<file path="src/rtl/tmds_pkg.sv">
// Shared TMDS definitions: control token codes, lock-state encoding and the
// data-symbol decode helper used by the receive path.
package tmds_pkg;

    localparam logic [9:0] TMDS_CTRL_00 = 10'b1101010100;
    localparam logic [9:0] TMDS_CTRL_01 = 10'b0010101011;
    localparam logic [9:0] TMDS_CTRL_10 = 10'b0101010100;
    localparam logic [9:0] TMDS_CTRL_11 = 10'b1010101011;

    typedef enum logic {
        LOCK_SEARCH = 1'b0,
        LOCK_LOCKED = 1'b1
    } lock_state_t;

    // Undo the optional inversion (bit 9), then the XOR/XNOR chain (bit 8).
    function automatic logic [7:0] tmds_decode_data(input logic [9:0] sym);
        logic [7:0] d;
        logic [7:0] px;
        d     = sym[9] ? ~sym[7:0] : sym[7:0];
        px[0] = d[0];
        for (int i = 1; i < 8; i++) begin
            px[i] = sym[8] ? (d[i] ^ d[i-1]) : ~(d[i] ^ d[i-1]);
        end
        return px;
    endfunction

endpackage

</file>
<file path="src/rtl/tmds_lock_fsm.sv">
// Word-alignment lock tracker: counts control-token runs to declare lock,
// requests a bitslip when no lock is found, and drops lock on token starvation.
module tmds_lock_fsm
    import tmds_pkg::*;
#(
    parameter int CTRL_RUN   = 8,
    parameter int SEARCH_WIN = 4096,
    parameter int LOCK_WIN   = 4096
) (
    input  logic       clk_i,
    input  logic       rst_i,
    input  logic       sym_valid_i,
    input  logic       sym_is_ctrl_i,
    output logic       locked_o,
    output logic       bitslip_o,
    output logic [7:0] lock_loss_cnt_o
);

    localparam int RUN_W   = $clog2(CTRL_RUN + 1);
    localparam int WIN_MAX = (SEARCH_WIN > LOCK_WIN) ? SEARCH_WIN : LOCK_WIN;
    localparam int WIN_W   = $clog2(WIN_MAX + 1);

    lock_state_t      r_state;
    lock_state_t      w_state_next;
    logic [RUN_W-1:0] r_run;
    logic [RUN_W-1:0] w_run_next;
    logic [RUN_W-1:0] w_run_inc;
    logic [WIN_W-1:0] r_win;
    logic [WIN_W-1:0] w_win_next;
    logic [7:0]       r_loss;
    logic [7:0]       w_loss_next;
    logic             r_bitslip;
    logic             w_bitslip_next;

    always_ff @(posedge clk_i or posedge rst_i) begin
        if (rst_i) begin
            r_state   <= LOCK_SEARCH;
            r_run     <= '0;
            r_win     <= '0;
            r_loss    <= '0;
            r_bitslip <= 1'b0;
        end else begin
            r_state   <= w_state_next;
            r_run     <= w_run_next;
            r_win     <= w_win_next;
            r_loss    <= w_loss_next;
            r_bitslip <= w_bitslip_next;
        end
    end

    assign w_run_inc = (r_run == RUN_W'(CTRL_RUN)) ? r_run : r_run + 1'b1;

    always_comb begin
        w_state_next   = r_state;
        w_run_next     = r_run;
        w_win_next     = r_win;
        w_loss_next    = r_loss;
        w_bitslip_next = 1'b0;
        if (sym_valid_i) begin
            w_run_next = sym_is_ctrl_i ? w_run_inc : '0;
            case (r_state)
                LOCK_SEARCH: begin
                    // Completing the token run takes priority over window expiry.
                    if (sym_is_ctrl_i && (w_run_inc == RUN_W'(CTRL_RUN))) begin
                        w_state_next = LOCK_LOCKED;
                        w_win_next   = '0;
                    end else if (r_win == WIN_W'(SEARCH_WIN - 1)) begin
                        w_bitslip_next = 1'b1;
                        w_win_next     = '0;
                        w_run_next     = '0;
                    end else begin
                        w_win_next = r_win + 1'b1;
                    end
                end
                LOCK_LOCKED: begin
                    if (sym_is_ctrl_i) begin
                        w_win_next = '0;
                    end else if (r_win == WIN_W'(LOCK_WIN - 1)) begin
                        w_state_next = LOCK_SEARCH;
                        w_win_next   = '0;
                        w_run_next   = '0;
                        w_loss_next  = (r_loss == 8'hFF) ? r_loss : r_loss + 8'd1;
                    end else begin
                        w_win_next = r_win + 1'b1;
                    end
                end
                default: w_state_next = LOCK_SEARCH;
            endcase
        end
    end

    assign locked_o        = (r_state == LOCK_LOCKED);
    assign bitslip_o       = r_bitslip;
    assign lock_loss_cnt_o = r_loss;

endmodule

</file>
<file path="src/rtl/tmds_dec.sv">
// TMDS channel decoder: two-stage symbol pipeline (classify/decode, then output
// register) with a lock tracker fed from the stage-1 token detection.
module tmds_dec
    import tmds_pkg::*;
#(
    parameter int CTRL_RUN   = 8,
    parameter int SEARCH_WIN = 4096,
    parameter int LOCK_WIN   = 4096
) (
    input  logic       clk_i,
    input  logic       rst_i,
    input  logic [9:0] tmds_data_i,
    input  logic       tmds_data_valid_i,
    output logic [7:0] px_data_o,
    output logic       px_data_valid_o,
    output logic       h_sync_o,
    output logic       v_sync_o,
    output logic       sym_valid_o,
    output logic       locked_o,
    output logic       bitslip_o,
    output logic [7:0] lock_loss_cnt_o
);

    logic       w_is_ctrl;
    logic [1:0] w_ctrl;
    logic [7:0] w_px;

    logic       r_s1_valid;
    logic       r_s1_is_ctrl;
    logic [1:0] r_s1_ctrl;
    logic [7:0] r_s1_px;

    logic [7:0] r_px;
    logic       r_de;
    logic       r_h;
    logic       r_v;
    logic       r_sym_valid;

    always_comb begin
        w_is_ctrl = 1'b1;
        w_ctrl    = 2'b00;
        case (tmds_data_i)
            TMDS_CTRL_00: w_ctrl = 2'b00;
            TMDS_CTRL_01: w_ctrl = 2'b01;
            TMDS_CTRL_10: w_ctrl = 2'b10;
            TMDS_CTRL_11: w_ctrl = 2'b11;
            default:      w_is_ctrl = 1'b0;
        endcase
    end

    assign w_px = tmds_decode_data(tmds_data_i);

    always_ff @(posedge clk_i or posedge rst_i) begin
        if (rst_i) begin
            r_s1_valid   <= 1'b0;
            r_s1_is_ctrl <= 1'b0;
            r_s1_ctrl    <= '0;
            r_s1_px      <= '0;
        end else begin
            r_s1_valid   <= tmds_data_valid_i;
            r_s1_is_ctrl <= w_is_ctrl;
            r_s1_ctrl    <= w_ctrl;
            r_s1_px      <= w_px;
        end
    end

    // Empty slots still advance the pipe; pixel and sync values hold across them.
    always_ff @(posedge clk_i or posedge rst_i) begin
        if (rst_i) begin
            r_px        <= '0;
            r_de        <= 1'b0;
            r_h         <= 1'b0;
            r_v         <= 1'b0;
            r_sym_valid <= 1'b0;
        end else begin
            r_sym_valid <= r_s1_valid;
            r_de        <= r_s1_valid & ~r_s1_is_ctrl;
            if (r_s1_valid) begin
                if (r_s1_is_ctrl) begin
                    r_px <= 8'h00;
                    r_h  <= r_s1_ctrl[0];
                    r_v  <= r_s1_ctrl[1];
                end else begin
                    r_px <= r_s1_px;
                end
            end
        end
    end

    tmds_lock_fsm #(
        .CTRL_RUN  (CTRL_RUN),
        .SEARCH_WIN(SEARCH_WIN),
        .LOCK_WIN  (LOCK_WIN)
    ) u_lock_fsm (
        .clk_i          (clk_i),
        .rst_i          (rst_i),
        .sym_valid_i    (r_s1_valid),
        .sym_is_ctrl_i  (r_s1_is_ctrl),
        .locked_o       (locked_o),
        .bitslip_o      (bitslip_o),
        .lock_loss_cnt_o(lock_loss_cnt_o)
    );

    assign px_data_o       = r_px;
    assign px_data_valid_o = r_de;
    assign h_sync_o        = r_h;
    assign v_sync_o        = r_v;
    assign sym_valid_o     = r_sym_valid;

endmodule

</file>
<file path="config.mk">
export PLATFORM = ihp-sg13g2
export DESIGN_NAME = tmds_dec
export DESIGN_NICKNAME = d
export VERILOG_FILES = /design/src/rtl/tmds_pkg.sv /design/src/rtl/tmds_lock_fsm.sv /design/src/rtl/tmds_dec.sv
export SDC_FILE = /design/constraint.sdc
export NUM_CORES = 1
export LEC_CHECK = 0
export BUFFER_PORTS_ARGS = -buffer_cell sg13g2_buf_2
export CAP_MARGIN = 20
export CORE_MARGIN = 20
export CORE_UTILIZATION = 55
export DETAILED_ROUTE_END_ITERATION = 10
export PLACE_DENSITY = 0.84
export SLEW_MARGIN = 20
export SYNTH_ARGS = -nofsm -noshare
export SYNTH_HDL_FRONTEND = slang
export SYNTH_SLANG_ARGS = --single-unit
</file>
<file path="constraint.sdc">
create_clock -name clk_i -period 2.1 [get_ports clk_i]
set_clock_uncertainty 0.2 [all_clocks]
set_input_delay 0 -clock clk_i [delete_from_list [all_inputs] [get_ports clk_i]]
set_output_delay 0 -clock clk_i [all_outputs]
set_load 0.01 [all_outputs]
</file>
<file path="ihp-sg13g2_excerpts/config.mk">
# Excerpt of ihp-sg13g2/config.mk
# A value set with ?= is a default, which the design's own settings replace.
export DONT_USE_CELLS += \
sg13g2_lgcp_1 \
sg13g2_sighold \
sg13g2_slgcp_1 \
sg13g2_dfrbp_2
export IO_PLACER_V ?= Metal2
export IO_PLACER_H ?= Metal3
export CORE_MARGIN ?= 17.5
export PLACE_DENSITY ?= 0.65
export MIN_ROUTING_LAYER    ?= Metal2
export MAX_ROUTING_LAYER    ?= Metal5
</file>
<file path="ihp-sg13g2_excerpts/tech.lef">
# Excerpt of ihp-sg13g2/lef/sg13g2_tech.lef
LAYER Metal2
  TYPE ROUTING ;
  DIRECTION VERTICAL ;
  PITCH 0.48 ;
  WIDTH 0.20 ;
END Metal2
LAYER Metal3
  TYPE ROUTING ;
  DIRECTION HORIZONTAL ;
  PITCH 0.42 ;
  WIDTH 0.20 ;
END Metal3
LAYER Metal4
  TYPE ROUTING ;
  DIRECTION VERTICAL ;
  PITCH 0.48 ;
  WIDTH 0.20 ;
END Metal4
LAYER Metal5
  TYPE ROUTING ;
  DIRECTION HORIZONTAL ;
  PITCH 0.42 ;
  WIDTH 0.20 ;
END Metal5
# Excerpt of ihp-sg13g2/lef/sg13g2_stdcell.lef
SITE CoreSite
  CLASS CORE ;
  SIZE 0.48 BY 3.78 ;
END CoreSite
</file>
<file path="ihp-sg13g2_excerpts/setRC.tcl">
# Excerpt of ihp-sg13g2/setRC.tcl
# Resistance in kohm and capacitance in pF, per um of wire. Final timing uses extracted values instead.
set_layer_rc -layer Metal2 -resistance 2.53519E-03 -capacitance 1.69121E-04
set_layer_rc -layer Metal3 -resistance 1.54329E-03 -capacitance 1.82832E-04
set_layer_rc -layer Metal4 -resistance 6.31424E-04 -capacitance 1.66454E-04
set_layer_rc -layer Metal5 -resistance 6.84051E-04 -capacitance 8.57431E-05
set_wire_rc -signal -resistance 2.07259E-03 -capacitance 1.73072E-04
set_wire_rc -clock -resistance 2.48603E-03 -capacitance 1.44812E-04
</file>
<file path="ihp-sg13g2_excerpts/cells.lib">
/* An excerpt, not the whole library; the values are those that the flow read. Cells: for some kinds
   of gate, the type with the most total area after synthesis of the first run. It also covers part
   of the worst setup path after synthesis of the first run. Delay tables are given for some arcs of
   that path, cut to the rows and columns near its slews and loads. Of an arc's conditions, only
   those that set its delay on the path are kept. Further tables are examples, with their first few
   index points only. Other cells, attributes and tables are omitted. */
/* ihp-sg13g2/lib/sg13g2_stdcell_typ_1p20V_25C.lib */
library (sg13g2_stdcell_typ_1p20V_25C) {
  delay_model : table_lookup;
  capacitive_load_unit (1,pf);
  leakage_power_unit : "1pW";
  time_unit : "1ns";
  voltage_unit : "1V";
  input_threshold_pct_fall : 50;
  input_threshold_pct_rise : 50;
  nom_temperature : 25;
  nom_voltage : 1.2;
  output_threshold_pct_fall : 50;
  output_threshold_pct_rise : 50;
  slew_lower_threshold_pct_fall : 20;
  slew_lower_threshold_pct_rise : 20;
  slew_upper_threshold_pct_fall : 80;
  slew_upper_threshold_pct_rise : 80;
  operating_conditions (sg13g2_stdcell_typ_1p20V_25C) {
    process : 1;
    temperature : 25;
    voltage : 1.2;
  }
  power_lut_template (POWER_7x7ds1) {
    variable_1 : input_transition_time;
    variable_2 : total_output_net_capacitance;
  }
  lu_table_template (TIMING_DELAY_7x7ds1) {
    variable_1 : input_net_transition;
    variable_2 : total_output_net_capacitance;
  }
  power_lut_template (passive_POWER_7x1ds1) {
    variable_1 : input_transition_time;
  }
  cell (sg13g2_a21oi_1) {
    area : 9.072;
    cell_leakage_power : 114.477;
    pin (Y) {
      direction : "output";
      function : "!((A1*A2)+B1)";
    }
    pin (A1) {
      direction : "input";
      capacitance : 0.00301392;
      rise_capacitance : 0.00298592;
      fall_capacitance : 0.00304192;
    }
    pin (A2) {
      direction : "input";
      capacitance : 0.00304949;
      rise_capacitance : 0.00309582;
      fall_capacitance : 0.00300316;
    }
    pin (B1) {
      direction : "input";
      capacitance : 0.00287829;
      rise_capacitance : 0.0029488;
      fall_capacitance : 0.00280779;
    }
  }
  cell (sg13g2_and4_1) {
    area : 14.5152;
    pin (X) {
      direction : "output";
      function : "(A*B*C*D)";
      timing () {
        related_pin : "C";
        timing_sense : positive_unate;
        timing_type : combinational;
        cell_rise (TIMING_DELAY_7x7ds1) {
          index_1 ("0.0186, 0.0966");
          index_2 ("0.001, 0.0234, 0.039");
          values ( \
            "0.135677, 0.218892, 0.264012", \
            "0.163985, 0.247489, 0.292928" \
          );
        }
      }
    }
    pin (A) {
      direction : "input";
      capacitance : 0.00236977;
      rise_capacitance : 0.0023564;
      fall_capacitance : 0.00238314;
    }
    pin (B) {
      direction : "input";
      capacitance : 0.00249579;
      rise_capacitance : 0.00253026;
      fall_capacitance : 0.00246131;
    }
    pin (C) {
      direction : "input";
      capacitance : 0.00249119;
      rise_capacitance : 0.00253497;
      fall_capacitance : 0.00244741;
    }
    pin (D) {
      direction : "input";
      capacitance : 0.00249915;
      rise_capacitance : 0.00255237;
      fall_capacitance : 0.00244592;
    }
  }
  cell (sg13g2_buf_8) {
    area : 23.5872;
    pin (X) {
      direction : "output";
      function : "A";
      timing () {
        related_pin : "A";
        timing_sense : positive_unate;
        timing_type : combinational;
        cell_rise (TIMING_DELAY_7x7ds1) {
          index_1 ("0.0186, 0.0966, 0.174");
          index_2 ("0.001, 0.1872, 0.312");
          values ( \
            "0.0558704, 0.128711, 0.172578", \
            "0.0936785, 0.167695, 0.211413", \
            "0.118276, 0.194256, 0.23788" \
          );
        }
      }
    }
    pin (A) {
      direction : "input";
      capacitance : 0.00856578;
      rise_capacitance : 0.00870885;
      fall_capacitance : 0.00842272;
    }
  }
  cell (sg13g2_dfrbpq_1) {
    area : 48.9888;
    cell_leakage_power : 510.516;
    pin (Q) {
      direction : "output";
      function : "IQ";
      timing () {
        related_pin : "CLK";
        timing_sense : non_unate;
        timing_type : rising_edge;
        cell_rise (TIMING_DELAY_7x7ds1) {
          index_1 ("0.0186, 0.0966");
          index_2 ("0.001, 0.0234, 0.039");
          values ( \
            "0.156312, 0.221556, 0.264872", \
            "0.193883, 0.259702, 0.303134" \
          );
        }
      }
    }
    pin (CLK) {
      direction : "input";
      capacitance : 0.00276968;
      rise_capacitance : 0.00296935;
      fall_capacitance : 0.00253673;
      internal_power () {
        rise_power (passive_POWER_7x1ds1) {
          index_1 ("0.0186, 0.0966, 0.174");
          values ( \
            "0.0110468, 0.0106605, 0.0106869" \
          );
        }
      }
    }
    pin (D) {
      direction : "input";
      capacitance : 0.00141962;
      rise_capacitance : 0.00140953;
      fall_capacitance : 0.00142972;
    }
    pin (RESET_B) {
      direction : "input";
      capacitance : 0.00508666;
      rise_capacitance : 0.00509659;
      fall_capacitance : 0.00507838;
    }
    ff (IQ,IQN) {
      clear : "RESET_B'";
      clocked_on : "CLK";
      next_state : "D";
    }
  }
  cell (sg13g2_inv_1) {
    area : 5.4432;
    cell_leakage_power : 63.0032;
    pin (Y) {
      direction : "output";
      function : "!(A)";
    }
    pin (A) {
      direction : "input";
      capacitance : 0.00286745;
      rise_capacitance : 0.0029192;
      fall_capacitance : 0.00281571;
    }
  }
  cell (sg13g2_nand4_1) {
    area : 10.8864;
    cell_leakage_power : 91.5718;
    pin (Y) {
      direction : "output";
      function : "!(A*B*C*D)";
    }
    pin (A) {
      direction : "input";
      capacitance : 0.00287103;
      rise_capacitance : 0.00290247;
      fall_capacitance : 0.00283958;
    }
    pin (B) {
      direction : "input";
      capacitance : 0.00301034;
      rise_capacitance : 0.00310698;
      fall_capacitance : 0.00291369;
    }
    pin (C) {
      direction : "input";
      capacitance : 0.00302907;
      rise_capacitance : 0.00313842;
      fall_capacitance : 0.00291972;
    }
    pin (D) {
      direction : "input";
      capacitance : 0.00299934;
      rise_capacitance : 0.00312127;
      fall_capacitance : 0.00287742;
    }
  }
  cell (sg13g2_nor3_2) {
    area : 16.3296;
    pin (Y) {
      direction : "output";
      function : "!(A+B+C)";
      timing () {
        related_pin : "B";
        timing_sense : negative_unate;
        timing_type : combinational;
        cell_rise (TIMING_DELAY_7x7ds1) {
          index_1 ("0.0186, 0.0966, 0.174");
          index_2 ("0.001, 0.0468, 0.078");
          values ( \
            "0.0646975, 0.269395, 0.406645", \
            "0.0892436, 0.298488, 0.43628", \
            "0.103805, 0.324675, 0.46273" \
          );
        }
      }
    }
    pin (A) {
      direction : "input";
      capacitance : 0.00575969;
      rise_capacitance : 0.00569391;
      fall_capacitance : 0.00582547;
    }
    pin (B) {
      direction : "input";
      capacitance : 0.0057518;
      rise_capacitance : 0.00575015;
      fall_capacitance : 0.00575344;
    }
    pin (C) {
      direction : "input";
      capacitance : 0.00557185;
      rise_capacitance : 0.00574315;
      fall_capacitance : 0.00540054;
    }
  }
  cell (sg13g2_xor2_1) {
    area : 14.5152;
    cell_leakage_power : 184.817;
    pin (X) {
      direction : "output";
      function : "(A^B)";
      timing () {
        related_pin : "B";
        timing_sense : positive_unate;
        timing_type : combinational;
        when : "!A";
        cell_rise (TIMING_DELAY_7x7ds1) {
          index_1 ("0.0186, 0.0966, 0.174");
          index_2 ("0.001, 0.0234");
          values ( \
            "0.0748588, 0.203347", \
            "0.106176, 0.236836", \
            "0.127468, 0.258204" \
          );
        }
      }
      internal_power () {
        related_pin : "B";
        rise_power (POWER_7x7ds1) {
          index_1 ("0.0186, 0.0966");
          index_2 ("0.001, 0.0234");
          values ( \
            "0.00742155, 0.00698425", \
            "0.00669373, 0.00663575" \
          );
        }
      }
    }
    pin (A) {
      direction : "input";
      capacitance : 0.00574527;
      rise_capacitance : 0.00581365;
      fall_capacitance : 0.00567688;
    }
    pin (B) {
      direction : "input";
      capacitance : 0.00513561;
      rise_capacitance : 0.00521677;
      fall_capacitance : 0.00505445;
    }
  }
}
</file>
# After elaboration in Yosys (flattened, before gate mapping)
# Index checks and enable logic that the tools add are counted.
[totals] regBits=51 inputBits=13 out_inout_bits=22 wordCells=77
[classes] n_addsub=3 eq_ne=8 muxes=29 bitwise_logic=19 n_reduce_logical=4
[op_table] op="two-way mux 13 bit" count=3
[op_table] op="one-hot mux 13 bit (2 select lines)" count=1
[op_table] op="== test 10 bit, second input constant" count=2
[op_table] op="two-way mux 4 bit" count=5
[op_table] op="two-way mux 8 bit" count=2
[op_table] op="two-way mux 1 bit" count=15
[op_table] op="adder 13 x 1 -> 13 bit, second input constant" count=1
[op_table] op="== test 13 x 12 -> 1 bit, second input constant" count=1
[op_table] op="== test 10 x 8 -> 1 bit, second input constant" count=1
[op_table] op="== test 10 x 9 -> 1 bit, second input constant" count=1
[op_table] op="NOT 1 bit" count=10
[op_table] op="adder 8 x 1 -> 8 bit, second input constant" count=1
[op_table] op="== test 4 bit, second input constant" count=2
[op_table] op="== test 8 bit, second input constant" count=1
[op_table] op="NOT 8 bit" count=1
[op_table] op="one-hot mux 4 bit (2 select lines)" count=1
[op_table] op="XOR 1 bit" count=7
[op_table] op="one-hot mux 2 bit (3 select lines)" count=1
[op_table] op="AND reduction 5 bit" count=1
[op_table] op="adder 4 x 1 -> 4 bit, second input constant" count=1
[op_table] op="OR reduction 4 bit" count=1
[op_table] op="one-hot mux 1 bit (2 select lines)" count=1
[op_table] op="AND reduction 2 bit" count=1
[op_table] op="bitwise AND 1 bit" count=1
[op_table] op="logical AND 1 bit" count=1

# Depth between registers and ports, before layout
# Gate-level depths: netlist of the first run.
[depth] depth_word=7 mapped_depth=6 mapped_depth_nobuf=4

# Hierarchy
# A second synthesis of the first run with hierarchy kept.
[hier_totals] cells_unflattened=224 hier_area_um2=4234.5
[by_module_without_submodules] mod="tmds_lock_fsm" n_inst=1 cells_per_inst=150 area_each_um2=2527.4 seq_area_each_um2=1322.7
[by_module_without_submodules] mod="tmds_dec" n_inst=1 cells_per_inst=74 area_each_um2=1707.1 seq_area_each_um2=1175.7

# Worst setup path after synthesis of the first run
# Ideal clock, no wire load.
[synth_timing] path_type="reg-to-reg" start="register r_s1_valid" end="register u_lock_fsm.r_loss[5] (netlist: u_lock_fsm.lock_loss_cnt_o[5])" setup_ns=0.124 arrival_ns=0.901 required_time_ns=1.776 slack_ns=0.875 stages_incl_launch_ff=7 path_buffers=2 synth_period_minus_slack_ns=1.225 cell_sequence="dfrbpq_1 > buf_8 > nand4_1 > nor3_2 > buf_8 > and4_1 > xor2_1"
[synth_between] elab_chain_cells=1
[synth_lines] item="start: declaration" line="tmds_dec.sv:28" source="logic r_s1_valid;"
[synth_lines] item="start signal: assignment" line="tmds_dec.sv:60" source="r_s1_valid <= tmds_data_valid_i;"
[synth_lines] item="AND reduction 5 bit (no source line)"
[synth_lines] item="end signal: assignment" line="tmds_lock_fsm.sv:46" source="r_loss <= w_loss_next;"
[synth_lines] item="end: declaration" line="tmds_lock_fsm.sv:30" source="logic [7:0] r_loss;"
# No other way between the ends.
# A chain may end at the register's enable or synchronous reset.

# Worst setup path after layout of the first run
[layout_timing] start="input tmds_data_i[4]" end="register r_s1_ctrl[1]"
[layout_between] elab_chain_cells=2 word_cells_on_any_way=4 classes_between="eq/ne: 3; mux: 1"
[layout_lines] item="start: declaration" line="tmds_dec.sv:12" source="input logic [9:0] tmds_data_i,"
[layout_lines] item="== test 10 bit (tied with other cells)" line="tmds_dec.sv:42" source="case (tmds_data_i)"
[layout_lines] item="one-hot mux 2 bit (3 select lines) (*)" line="tmds_dec.sv:42"
[layout_lines] item="named net w_ctrl[1]" line="tmds_dec.sv:25" source="logic [1:0] w_ctrl;"
[layout_lines] item="end signal: assignment" line="tmds_dec.sv:62" source="r_s1_ctrl <= w_ctrl;"
[layout_lines] item="end: declaration" line="tmds_dec.sv:30" source="logic [1:0] r_s1_ctrl;"
# The timed path passes the listed nets; every way through them passes the cells marked *.

# Use of the excerpt's cells after synthesis of the first run
[synth_cells_by_type] lib_cell="dfrbpq_1" count=51 area_um2=2498.4
[synth_cells_by_type] lib_cell="xor2_1" count=14 area_um2=203.2
[synth_cells_by_type] lib_cell="a21oi_1" count=14 area_um2=127.0
[synth_cells_by_type] lib_cell="nand4_1" count=11 area_um2=119.8
[synth_cells_by_type] lib_cell="inv_1" count=20 area_um2=108.9
[synth_cells_by_type] lib_cell="and4_1" count=5 area_um2=72.6
[synth_cells_by_type] lib_cell="buf_8" count=2 area_um2=47.2
[synth_cells_by_type] lib_cell="nor3_2" count=1 area_um2=16.3
[synth_cells_by_type] lib_cell="types not in the excerpt (20)" count=94 area_um2=990.2
[synth_cells_by_type] lib_cell="total" count=212 area_um2=4183.6

# Cell delays on the worst setup path before layout of the first run
# Ideal clock, no wire load.
[synth_launch] path_type="reg-to-reg" launch_clk_at_ns=0.0000
[synth_arcs] lib_cell="dfrbpq_1" arc="CLK to Q" edge_in_out="rise to rise" in_slew_ns=0.0000 fanout=2 output_load_pF=0.0101 cell_delay_ns=0.1739
[synth_arcs] lib_cell="buf_8" arc="A to X" edge_in_out="rise to rise" in_slew_ns=0.0522 fanout=8 output_load_pF=0.0289 cell_delay_ns=0.0831
[synth_arcs] lib_cell="nand4_1" arc="A to Y" edge_in_out="rise to fall" in_slew_ns=0.0293 fanout=2 output_load_pF=0.0086 cell_delay_ns=0.1218
[synth_arcs] lib_cell="nor3_2" arc="B to Y" edge_in_out="fall to rise" in_slew_ns=0.1349 fanout=2 output_load_pF=0.0118 cell_delay_ns=0.1474
[synth_arcs] lib_cell="buf_8" arc="A to X" edge_in_out="rise to rise" in_slew_ns=0.1220 fanout=10 output_load_pF=0.0316 cell_delay_ns=0.1140
[synth_arcs] lib_cell="and4_1" arc="C to X" edge_in_out="rise to rise" in_slew_ns=0.0337 fanout=2 output_load_pF=0.0082 cell_delay_ns=0.1678
[synth_arcs] lib_cell="xor2_1" arc="B to X" edge_in_out="rise to rise" in_slew_ns=0.0588 fanout=1 output_load_pF=0.0014 cell_delay_ns=0.0934
[synth_path_end] arrival_ns=0.9014 required_time_ns=1.7759 slack_ns=0.8746

==> flow_metrics.py, run 1 <==
metrics = {
    "timing": {
        "drv_fanout": 0,
        "clock.fmax_mhz": 543,
        "hold_viol": 0,
        "worstMarginPinSlew_ns": 0.285,
        "maxSlewHeadroom_pct": 88.6,
        "finalCritPeriodShare_pct": 87.7,
        "fin_tns_setup_ns": 0,
        "rsz0062_at_grt": "no",
        "timing.final.ws_setup_ns": 0.258,
        "final_max_slew_viol_count": 0,
        "finalSetupViolCount": 0,
        "layout_min_cycle_time_ns": 1.84,
    },
    "drt": {
        "firstDrtPassIters": 4,
        "drc": 0,
        "drt-wirelength-per-cell_um": 25.0,
        "ant_nets": 0,
        "drtIter0Drc": 132,
        "vias_per_cell": 6.21,
        "num_vias": 1788,
        "drt_wl_total_um": 7210,
    },
    "setup_path": {
        "critPathKind": "primary input to flip-flop",
        "path_max_fanout": 4,
        "worstPathArrival_ns": 1.75,
        "critPathLaunchType": "primary input",
        "crit_required_ns": 2.01,
        "endpoint_kind": "flip-flop",
    },
    "clock_tree": {
        "clk_latency_ns": 0.23,
        "cts_root_buffer": "buf_4",
        "htreeDepth": 3,
        "clockBufferDepth": 2,
        "numCtsBuffers": 9,
        "cts_tree": "done",
        "clk_pin_slew_ns": 0.05,
        "cts_num_sinks": 51,
        "cts_resized": 0,
    },
    "cells_and_area": {
        "insertedDiodeCount": 0,
        "final_util_pct": 69.3,
        "area_delta_synth_final_pct": 19.7,
        "layout.nets": 298,
        "final_cells": 288,
        "drive_gt1_share_pct": 15.6,
        "final_area_um2": 5010,
    },
    "floorplanning": {
        "die_x_um": 127,
        "start_util_pct": 57.9,
        "die_y_um": 127,
        "num_rows": 22,
        "nWellTaps": 0,
        "die-area_um2": 16200,
        "core_area_um2": 7220,
        "ioPinCount": 35,
    },
    "global_routing": {
        "antenna_found_initial": 0,
        "grt_overflow": 0,
        "grt_usage_pct": 6.42,
        "grt_pass1_wl_um": 11300,
        "grt_max_degree": 9,
        "grt_pass1_vias": 1823,
    },
    "placed_design": {
        "postPlaceCellArea_um2": 4510,
        "dp_hpwl_um": 4730,
        "pre_cts_slack_ns": 0.655,
        "dp.cells": 253,
        "port_buffers": 34,
        "gp_congestion": 0.518,
    },
    "logic_synthesis": {
        "ys_ff_latch": 51,
        "synth_cell_types": 28,
        "syn_inst": 212,
        "ys_seq_area_share_pct": 59.7,
        "ys_warn_count": 1,
        "synth_fp_nets": 225,
        "synth_area_um2": 4180,
        "avgSynthCellArea_um2": 19.7,
    },
    "power_and_ir_drop": {
        "leakagePower_nw": 175,
        "power_density_nw_per_um2": 415,
        "worst_ir_drop_vdd_mv": 3.03,
    },
    "run": {
        "maxCapViolCount": 0,
    },
    "status": {
        "outcome": "finished clean",
    },
    "worst_hold_path": {
        "hold_class": "primary input to flip-flop",
    },
}
where the power goes:
part / total (mW) / switching [mW] / internal, mW
Clock: 0.367 / 0.201 / 0.165
Combinational: 0.203 / 0.0920 / 0.111
Sequential: 1.51 / 0.0614 / 1.45
Total: 2.08 / 0.355 / 1.72
repair_timing:
item                                    CTS  global route
hold endpoints to repair                 13             0
setup buffers                             0             0
hold buffers                             21             0
endpoints found under the setup margin    0             0
Yosys cell counts:
master,instances,share of area [%]
dfrbpq_1,51,60
inv_1,20,2.6
a21oi_1,14,3.0
xor2_1,14,4.9
xnor2_1,13,4.5
a22oi_1,11,2.9
nand2_1,11,1.9
nand4_1,11,2.9
o21ai_1,10,2.2
nand3_1,8,1.7
nor3_1,6,1.3
and3_1,5,1.5
and4_1,5,1.7
nor4_1,5,1.3
buf_1,4,0.69
mux2_1,4,1.7
nor2_1,4,0.69
and2_1,3,0.65
buf_2,2,0.43
buf_8,2,1.1
nand3b_1,2,0.61
a21o_1,1,0.30
a221oi_1,1,0.35
inv_2,1,0.17
nor2b_1,1,0.22
nor3_2,1,0.39
or2_1,1,0.22
or3_1,1,0.30
worst paths after layout:
check | end | cells past startpoint | startpoint | slack, ns
max in group asynchronous | u_lock_fsm.lock_loss_cnt_o[3] | 6 | rst_i | 0.86
hold reg to reg | sym_valid_o | 0 | r_s1_valid | 0.04
hold / removal | r_s1_valid | 2 | tmds_data_valid_i | 0.04
setup reg to reg | u_lock_fsm.lock_loss_cnt_o[6] | 5 | u_lock_fsm.r_win[4] | 0.62
setup / recovery | r_s1_ctrl[1] | 8 | tmds_data_i[4] | 0.26
min in group asynchronous | u_lock_fsm.r_run[1] | 3 | rst_i | 0.22
through the flow:
step / hold WS [ns] / power (mW)
after global routing: 0.0212 / 2.15
after CTS: 0.0185 / 2.08
final: 0.0420 / 2.08
after detailed placement: -0.108 / 1.68
after floorplan: -0.168 / 1.62
after global placement: -0.109 / 1.67
layout make-up:
cell class	count	area [um^2]
clock buffers	9	131
flip-flops and latches	51	2500
inverters	21	116
fillers	304	2220
repair buffers	70	760
multi-input cells	132	1480
clock inverters	5	27.2
layout by cell type, fill, tap and decap left out, drive strengths merged, types with 2 or more instances in the layout:
cell type	Yosys	final
and4	5	5
buf	8	58
xor2	14	14
nor2	4	4
inv	21	26
nor4	5	5
a22oi	11	11
nand4	11	11
and2	3	3
nand3b	2	2
and3	5	5
nand2	11	11
nor3	7	7
mux2	4	4
a21oi	14	14
nand3	8	8
dlygate4sd3	0	21
dfrbpq	51	51
o21ai	10	10
xnor2	13	13
per-layer routing:
layer   global-route usage [%]  routed length (um)  share of wire, %
Metal5                       0                   0                 0
Metal4                   0.355                 401               5.6
Metal3                    8.45                2790                39
Metal2                    18.2                4020                56
registers in the layout, summed over array words and instances (netlist names):
| signal | flops |
|---|---|
| r_s1_valid | 1 |
| v_sync_o | 1 |
| u_lock_fsm.bitslip_o | 1 |
| sym_valid_o | 1 |
| u_lock_fsm.locked_o | 1 |
| u_lock_fsm.r_win | 13 |
| px_data_valid_o | 1 |
| px_data_o | 8 |
| r_s1_ctrl | 2 |
| h_sync_o | 1 |
| r_s1_px | 8 |
| u_lock_fsm.lock_loss_cnt_o | 8 |
| r_s1_is_ctrl | 1 |
| u_lock_fsm.r_run | 4 |
critical path, stage by stage:
cell and delay [ns]:
dlygate4sd3_1 0.38, buf_2 0.11, nor2_1 0.07, nand2_1 0.05, dlygate4sd3_1 0.38, nor4_1 0.18, dlygate4sd3_1 0.47, mux2_1 0.11
cell families (layout without fill, tap and decap cells):
| logic type | count (synthesis) | in the layout | synth area share (%) |
|---|---|---|---|
| AND/OR/NAND/NOR | 64 | 64 | 15.4 |
| XOR/XNOR | 27 | 27 | 9.37 |
| multiplexers | 4 | 4 | 1.73 |
| AO/OA/AOI/OAI | 37 | 37 | 8.71 |
| buffers and inverters | 29 | 105 | 5.03 |
| flip-flops | 51 | 51 | 59.7 |
Note: power is estimated with default switching activity, not from simulation.
==> run 2: changes to the inputs <==
Settings changed: CORE_UTILIZATION 55 to 50, CTS_BUF_LIST set to sg13g2_buf_4 sg13g2_buf_8, PLACE_DENSITY 0.84 to 0.77.
Clock period 2.1 ns to 2.23 ns, I/O delays scaled along.
==> run 2 against run 1 <==
Effect of this change: sequential power is 6% lower; global-route usage decreased by 0.86 points; core utilization is 6.5 points lower; design area is 0.47% lower; count of clock-buffer cells in the layout unchanged; critical path type is now flip-flop to flip-flop; largest cell class unchanged; largest power group unchanged.
==> flow_metrics.py, run 2 (synthesized netlist as in run 1, its figures left out) <==
metrics = {
    "clock_tree": {
        "numCtsBuffers": 9,
        "cts_num_sinks": 51,
        "clk_latency_ns": 0.23,
        "cts_root_buffer": "buf_4",
        "clockBufferDepth": 2,
        "cts_tree": "done",
        "htreeDepth": 3,
        "clk_pin_slew_ns": 0.05,
        "cts_setup_buffers": 0,
    },
    "setup_path": {
        "crit_required_ns": 2.14,
        "path_max_fanout": 7,
        "worstPathArrival_ns": 1.42,
        "endpoint_kind": "flip-flop",
        "critPathLaunchType": "flip-flop",
        "reg2reg_from": "u_lock_fsm.r_win[0]",
        "reg2reg_to": "u_lock_fsm.lock_loss_cnt_o[6]",
        "endpoint": "u_lock_fsm.lock_loss_cnt_o[6]",
        "r2r_setup_slack_ns": 0.73,
        "startpoint": "u_lock_fsm.r_win[0]",
        "reg2regPathDepth": 5,
        "critPathKind": "flip-flop to flip-flop",
    },
    "drt": {
        "num_vias": 1727,
        "drt-wirelength-per-cell_um": 23.6,
        "firstDrtPassIters": 5,
        "drtIter0Drc": 105,
        "vias_per_cell": 6.04,
        "ant_nets": 0,
        "drc": 0,
        "drt_wl_total_um": 6760,
    },
    "floorplanning": {
        "num_rows": 23,
        "start_util_pct": 52.8,
        "die-area_um2": 17300,
        "die_x_um": 131,
        "ioPinCount": 35,
        "nWellTaps": 0,
        "die_y_um": 131,
        "core_area_um2": 7930,
    },
    "global_routing": {
        "grt_usage_pct": 5.56,
        "grt_pass1_wl_um": 10600,
        "grtUsagemetal3_pct": 8.33,
        "antenna_found_initial": 0,
        "grt_overflow": 0,
        "use_metal2_pct": 14.7,
        "grt_max_degree": 9,
        "grt_pass1_vias": 1768,
        "gr-usage-metal4_pct": 0,
        "grt_busiest_layer": "Metal2",
    },
    "timing": {
        "drv_fanout": 0,
        "finalCritPeriodShare_pct": 67.3,
        "final_max_slew_viol_count": 0,
        "finalSetupViolCount": 0,
        "hold_viol": 0,
        "clock.fmax_mhz": 666,
        "layout_min_cycle_time_ns": 1.50,
        "worstMarginPinSlew_ns": 0.301,
        "fin_tns_setup_ns": 0,
        "rsz0062_at_grt": "no",
        "maxSlewHeadroom_pct": 88.0,
    },
    "cells_and_area": {
        "largest_register_ffs": 13,
        "insertedDiodeCount": 0,
        "final_cell_mix": "51 x dfrbpq_1, 34 x buf_2, 25 x inv_1, 20 x dlygate4sd3_1",
        "final_cells": 286,
        "drive_gt1_share_pct": 15.7,
        "area_delta_synth_final_pct": 19.1,
        "top_register": "u_lock_fsm.r_win",
        "final_util_pct": 62.9,
        "final_common_cell": "dfrbpq_1",
        "layout.nets": 296,
    },
    "placed_design": {
        "dp.cells": 252,
        "dp_hpwl_um": 4780,
        "gp_congestion": 0.518,
        "port_buffers": 34,
    },
    "run": {
        "maxCapViolCount": 0,
    },
    "power_and_ir_drop": {
        "worst_ir_drop_vdd_mv": 7.95,
        "power_density_nw_per_um2": 391,
        "leakagePower_nw": 219,
        "power_mw": 1.95,
    },
    "status": {
        "outcome": "finished clean",
    },
    "worst_hold_path": {
        "hold_class": "primary input to flip-flop",
    },
}
## run 2: worst max-delay path: stages (launching register included)
cell and delay [ns]:
dfrbpq_1 0.24, nand4_1 0.18, nor3_2 0.20, buf_1 0.18, nand4_1 0.20, mux2_1 0.17
## run 2: worst min-delay path by stage
stage | end | cells past startpoint | from | slack [ns]
2_1_floorplan | r_s1_valid | 0 | tmds_data_valid_i | -0.17
3_3_place_gp | r_s1_valid | 1 | tmds_data_valid_i | -0.11
4_1_cts | r_s1_valid | 2 | tmds_data_valid_i | 0.01
6_report | r_s1_valid | 2 | tmds_data_valid_i | 0.03
3_5_place_dp | r_s1_valid | 1 | tmds_data_valid_i | -0.11
5_1_grt | r_s1_valid | 2 | tmds_data_valid_i | 0.001
## run 2: area by class of cell
| type | instances | area, um^2 |
|---|---|---|
| Clock inverter | 5 | 27.2 |
| Inverter | 21 | 116 |
| Timing Repair Buffer | 68 | 737 |
| Sequential cell | 51 | 2500 |
| Clock buffer | 9 | 131 |
| Multi-Input combinational cell | 132 | 1480 |
| Fill cell | 366 | 2940 |
## run 2: per-layer routing
metal / vias up / wire length (um)
Metal5: - / 0
Metal4: 0 / 137
Metal3: 19 / 2770
Metal2: 781 / 3850
Metal1: 927 / -
## run 2: timing repair
action | 4_1_cts | 5_1_grt
hold endpoints to repair | 13 | 0
gates resized for setup | 0 | 0
endpoints found under the setup margin | 0 | 0
hold buffers | 20 | 0
## run 2: power breakdown
part	internal [mW]	switching (mW)
Sequential	1.36	0.0542
Clock	0.155	0.193
Combinational	0.103	0.0818
## run 2: per-stage QoR
step / cell area, um^2 / worst slack (ns) / hold slack (ns)
after floorplan: 4180 / 0.930 / -0.168
after global placement: 4500 / 0.815 / -0.108
after detailed placement: 4500 / 0.768 / -0.107
after CTS: 4980 / 0.746 / 0.0144
after global routing: 4980 / 0.650 / 0.00137
final: 4980 / 0.729 / 0.0278
==> run 3: changes to the inputs <==
Settings changed: PLACE_DENSITY 0.77 to 0.8.
Clock period 2.23 ns to 1.3 ns, I/O delays scaled along.
==> run 3 against run 2 <==
Effect of this change: sequential share of layout area shrank 2.4 points; register-to-register slack lost 0.70 ns; clock power grew 72%; routed wire length grew 6.3%; count of clock-buffer cells in the layout is the same; hold slack gained 0.058 ns; worst setup slack lost 0.70 ns; design area grew 5.2%; flip-flop and latch count is the same; via count grew 7.5%; core utilization grew 3.3 points; critical endpoint unchanged.
==> flow_metrics.py, run 3 (synthesized netlist as in run 1, its figures left out) <==
metrics = {
    "global_routing": {
        "grt_usage_pct": 5.80,
        "use_metal2_pct": 15.9,
        "grt_overflow": 0,
        "gr-usage-metal4_pct": 0,
        "grt_pass1_wl_um": 11200,
        "grt_max_degree": 9,
        "grtUsagemetal3_pct": 8.25,
        "antenna_found_initial": 0,
        "grt_pass1_vias": 1794,
        "grt_busiest_layer": "Metal2",
    },
    "cells_and_area": {
        "top_register": "u_lock_fsm.r_win",
        "insertedDiodeCount": 0,
        "nFillCells": 363,
        "layout.nets": 324,
        "final_cells": 314,
        "largest_register_ffs": 13,
        "area_delta_synth_final_pct": 25.3,
        "multi_input_area_um2": 1480,
        "final_cell_mix": "49 x dfrbpq_1, 39 x buf_2, 34 x buf_1, 24 x inv_1, 20 x dlygate4sd3_1",
        "regArea_um2": 2500,
        "final_common_cell": "dfrbpq_1",
        "drive_gt1_share_pct": 18.2,
    },
    "drt": {
        "drc": 0,
        "ant_nets": 0,
        "vias_per_cell": 5.91,
        "drt-metal2-wl_um": 4000,
        "firstDrtPassIters": 4,
        "metal3_length_um": 2970,
        "drt_wl_total_um": 7180,
        "dr_wl_metal4_um": 212,
        "drtIter0Drc": 63,
        "drt-wirelength-per-cell_um": 22.9,
        "num_vias": 1857,
    },
    "timing": {
        "maxSlewHeadroom_pct": 89.1,
        "finalSetupViolCount": 0,
        "drv_fanout": 0,
        "rsz0062_at_grt": "yes",
        "finalCritPeriodShare_pct": 97.9,
        "layout_min_cycle_time_ns": 1.27,
        "final_max_slew_viol_count": 0,
        "worstMarginPinSlew_ns": 0.272,
        "hold_viol": 0,
        "clock.fmax_mhz": 786,
    },
    "setup_path": {
        "reg2reg_to": "u_lock_fsm.lock_loss_cnt_o[6]",
        "critPathLaunchType": "flip-flop",
        "critPathKind": "flip-flop to flip-flop",
        "crit_required_ns": 1.22,
        "path_max_fanout": 4,
        "reg2reg_from": "r_s1_valid",
        "endpoint_kind": "flip-flop",
        "r2r_setup_slack_ns": 0.03,
        "endpoint": "u_lock_fsm.lock_loss_cnt_o[6]",
        "reg2regPathDepth": 5,
        "worstPathArrival_ns": 1.19,
        "startpoint": "r_s1_valid",
    },
    "worst_hold_path": {
        "hold_class": "flip-flop to flip-flop",
    },
    "clock_tree": {
        "clk_pin_slew_ns": 0.05,
        "cts_num_sinks": 51,
        "cts_root_buffer": "buf_4",
        "cts_tree": "done",
        "numCtsBuffers": 9,
        "htreeDepth": 3,
        "clk_latency_ns": 0.24,
        "clockBufferDepth": 2,
    },
    "run": {
        "maxCapViolCount": 0,
    },
    "floorplanning": {
        "die_x_um": 131,
        "die-area_um2": 17300,
        "nWellTaps": 0,
        "die_y_um": 131,
        "num_rows": 23,
        "core_area_um2": 7930,
        "ioPinCount": 35,
        "start_util_pct": 52.8,
    },
    "placed_design": {
        "dp_hpwl_um": 5100,
        "port_buffers": 34,
        "dp.cells": 272,
        "gp_congestion": 0.511,
    },
    "power_and_ir_drop": {
        "power_mw": 3.40,
        "leakagePower_nw": 205,
        "worst_ir_drop_vdd_mv": 5.08,
        "power_density_nw_per_um2": 648,
    },
    "status": {
        "outcome": "finished clean",
    },
}
run 3: cell count changes in the layout (fill, tap and decap cells not counted), sizes merged:
cell / previous run / this run
buf: 57 / 85
run 3: final cells by class:
| class | count | area share [%] |
|---|---|---|
| sequential | 51 | 47.7 |
| multi-input combinational | 132 | 28.2 |
| timing repair buffer | 96 | 18.9 |
| clock buffer | 9 | 2.49 |
| inverter | 21 | 2.25 |
| clock inverter | 5 | 0.519 |
run 3: worst max-delay path: stages, from the launching register on:
cell and delay (ns):
dfrbpq_2 0.20, nand4_1 0.16, nor3_2 0.17, buf_1 0.11
nand4_1 0.15, mux2_1 0.17
run 3: worst min path at each step:
| stage | startpoint | to | slack (ns) | cells past startpoint |
|---|---|---|---|---|
| CTS | tmds_data_valid_i | r_s1_valid | 0.006 | 2 |
| floorplan | tmds_data_valid_i | r_s1_valid | -0.17 | 0 |
| finish | r_s1_px[4] | px_data_o[4] | 0.09 | 2 |
| detailed placement | tmds_data_valid_i | r_s1_valid | -0.11 | 1 |
| global route | r_s1_px[3] | px_data_o[3] | 0.10 | 2 |
| global placement | tmds_data_valid_i | r_s1_valid | -0.11 | 1 |
run 3: timing repair:
action,CTS,global route
hold buffers,19,1
endpoints found under the hold margin,23,1
setup buffers,0,8
endpoints found under the setup margin,0,31
resized for setup,0,5
run 3: power breakdown:
group	switching (mW)	internal (mW)
Sequential	0.0618	2.34
Combinational	0.193	0.208
Clock	0.332	0.267
run 3: layer usage:
| metal | part of all wire, % | vias up |
|---|---|---|
| Metal5 | 0 | - |
| Metal4 | 3.0 | 0 |
| Metal3 | 41 | 35 |
| Metal2 | 56 | 833 |
| Metal1 | - | 989 |
run 3: stage by stage:
stage                     utilization (%)  setup TNS (ns)  worst slack [ns]  instance area, um^2  hold slack [ns]
final                                66.1               0            0.0271                 5240           0.0861
after global routing                 66.1          -0.183           -0.0503                 5240            0.101
after CTS                            64.9               0            0.0152                 5150          0.00565
after detailed placement             59.0               0            0.0244                 4680           -0.108
after global placement               59.0               0            0.0609                 4680           -0.109
after floorplan                         -               0            0.0745                 4190           -0.168
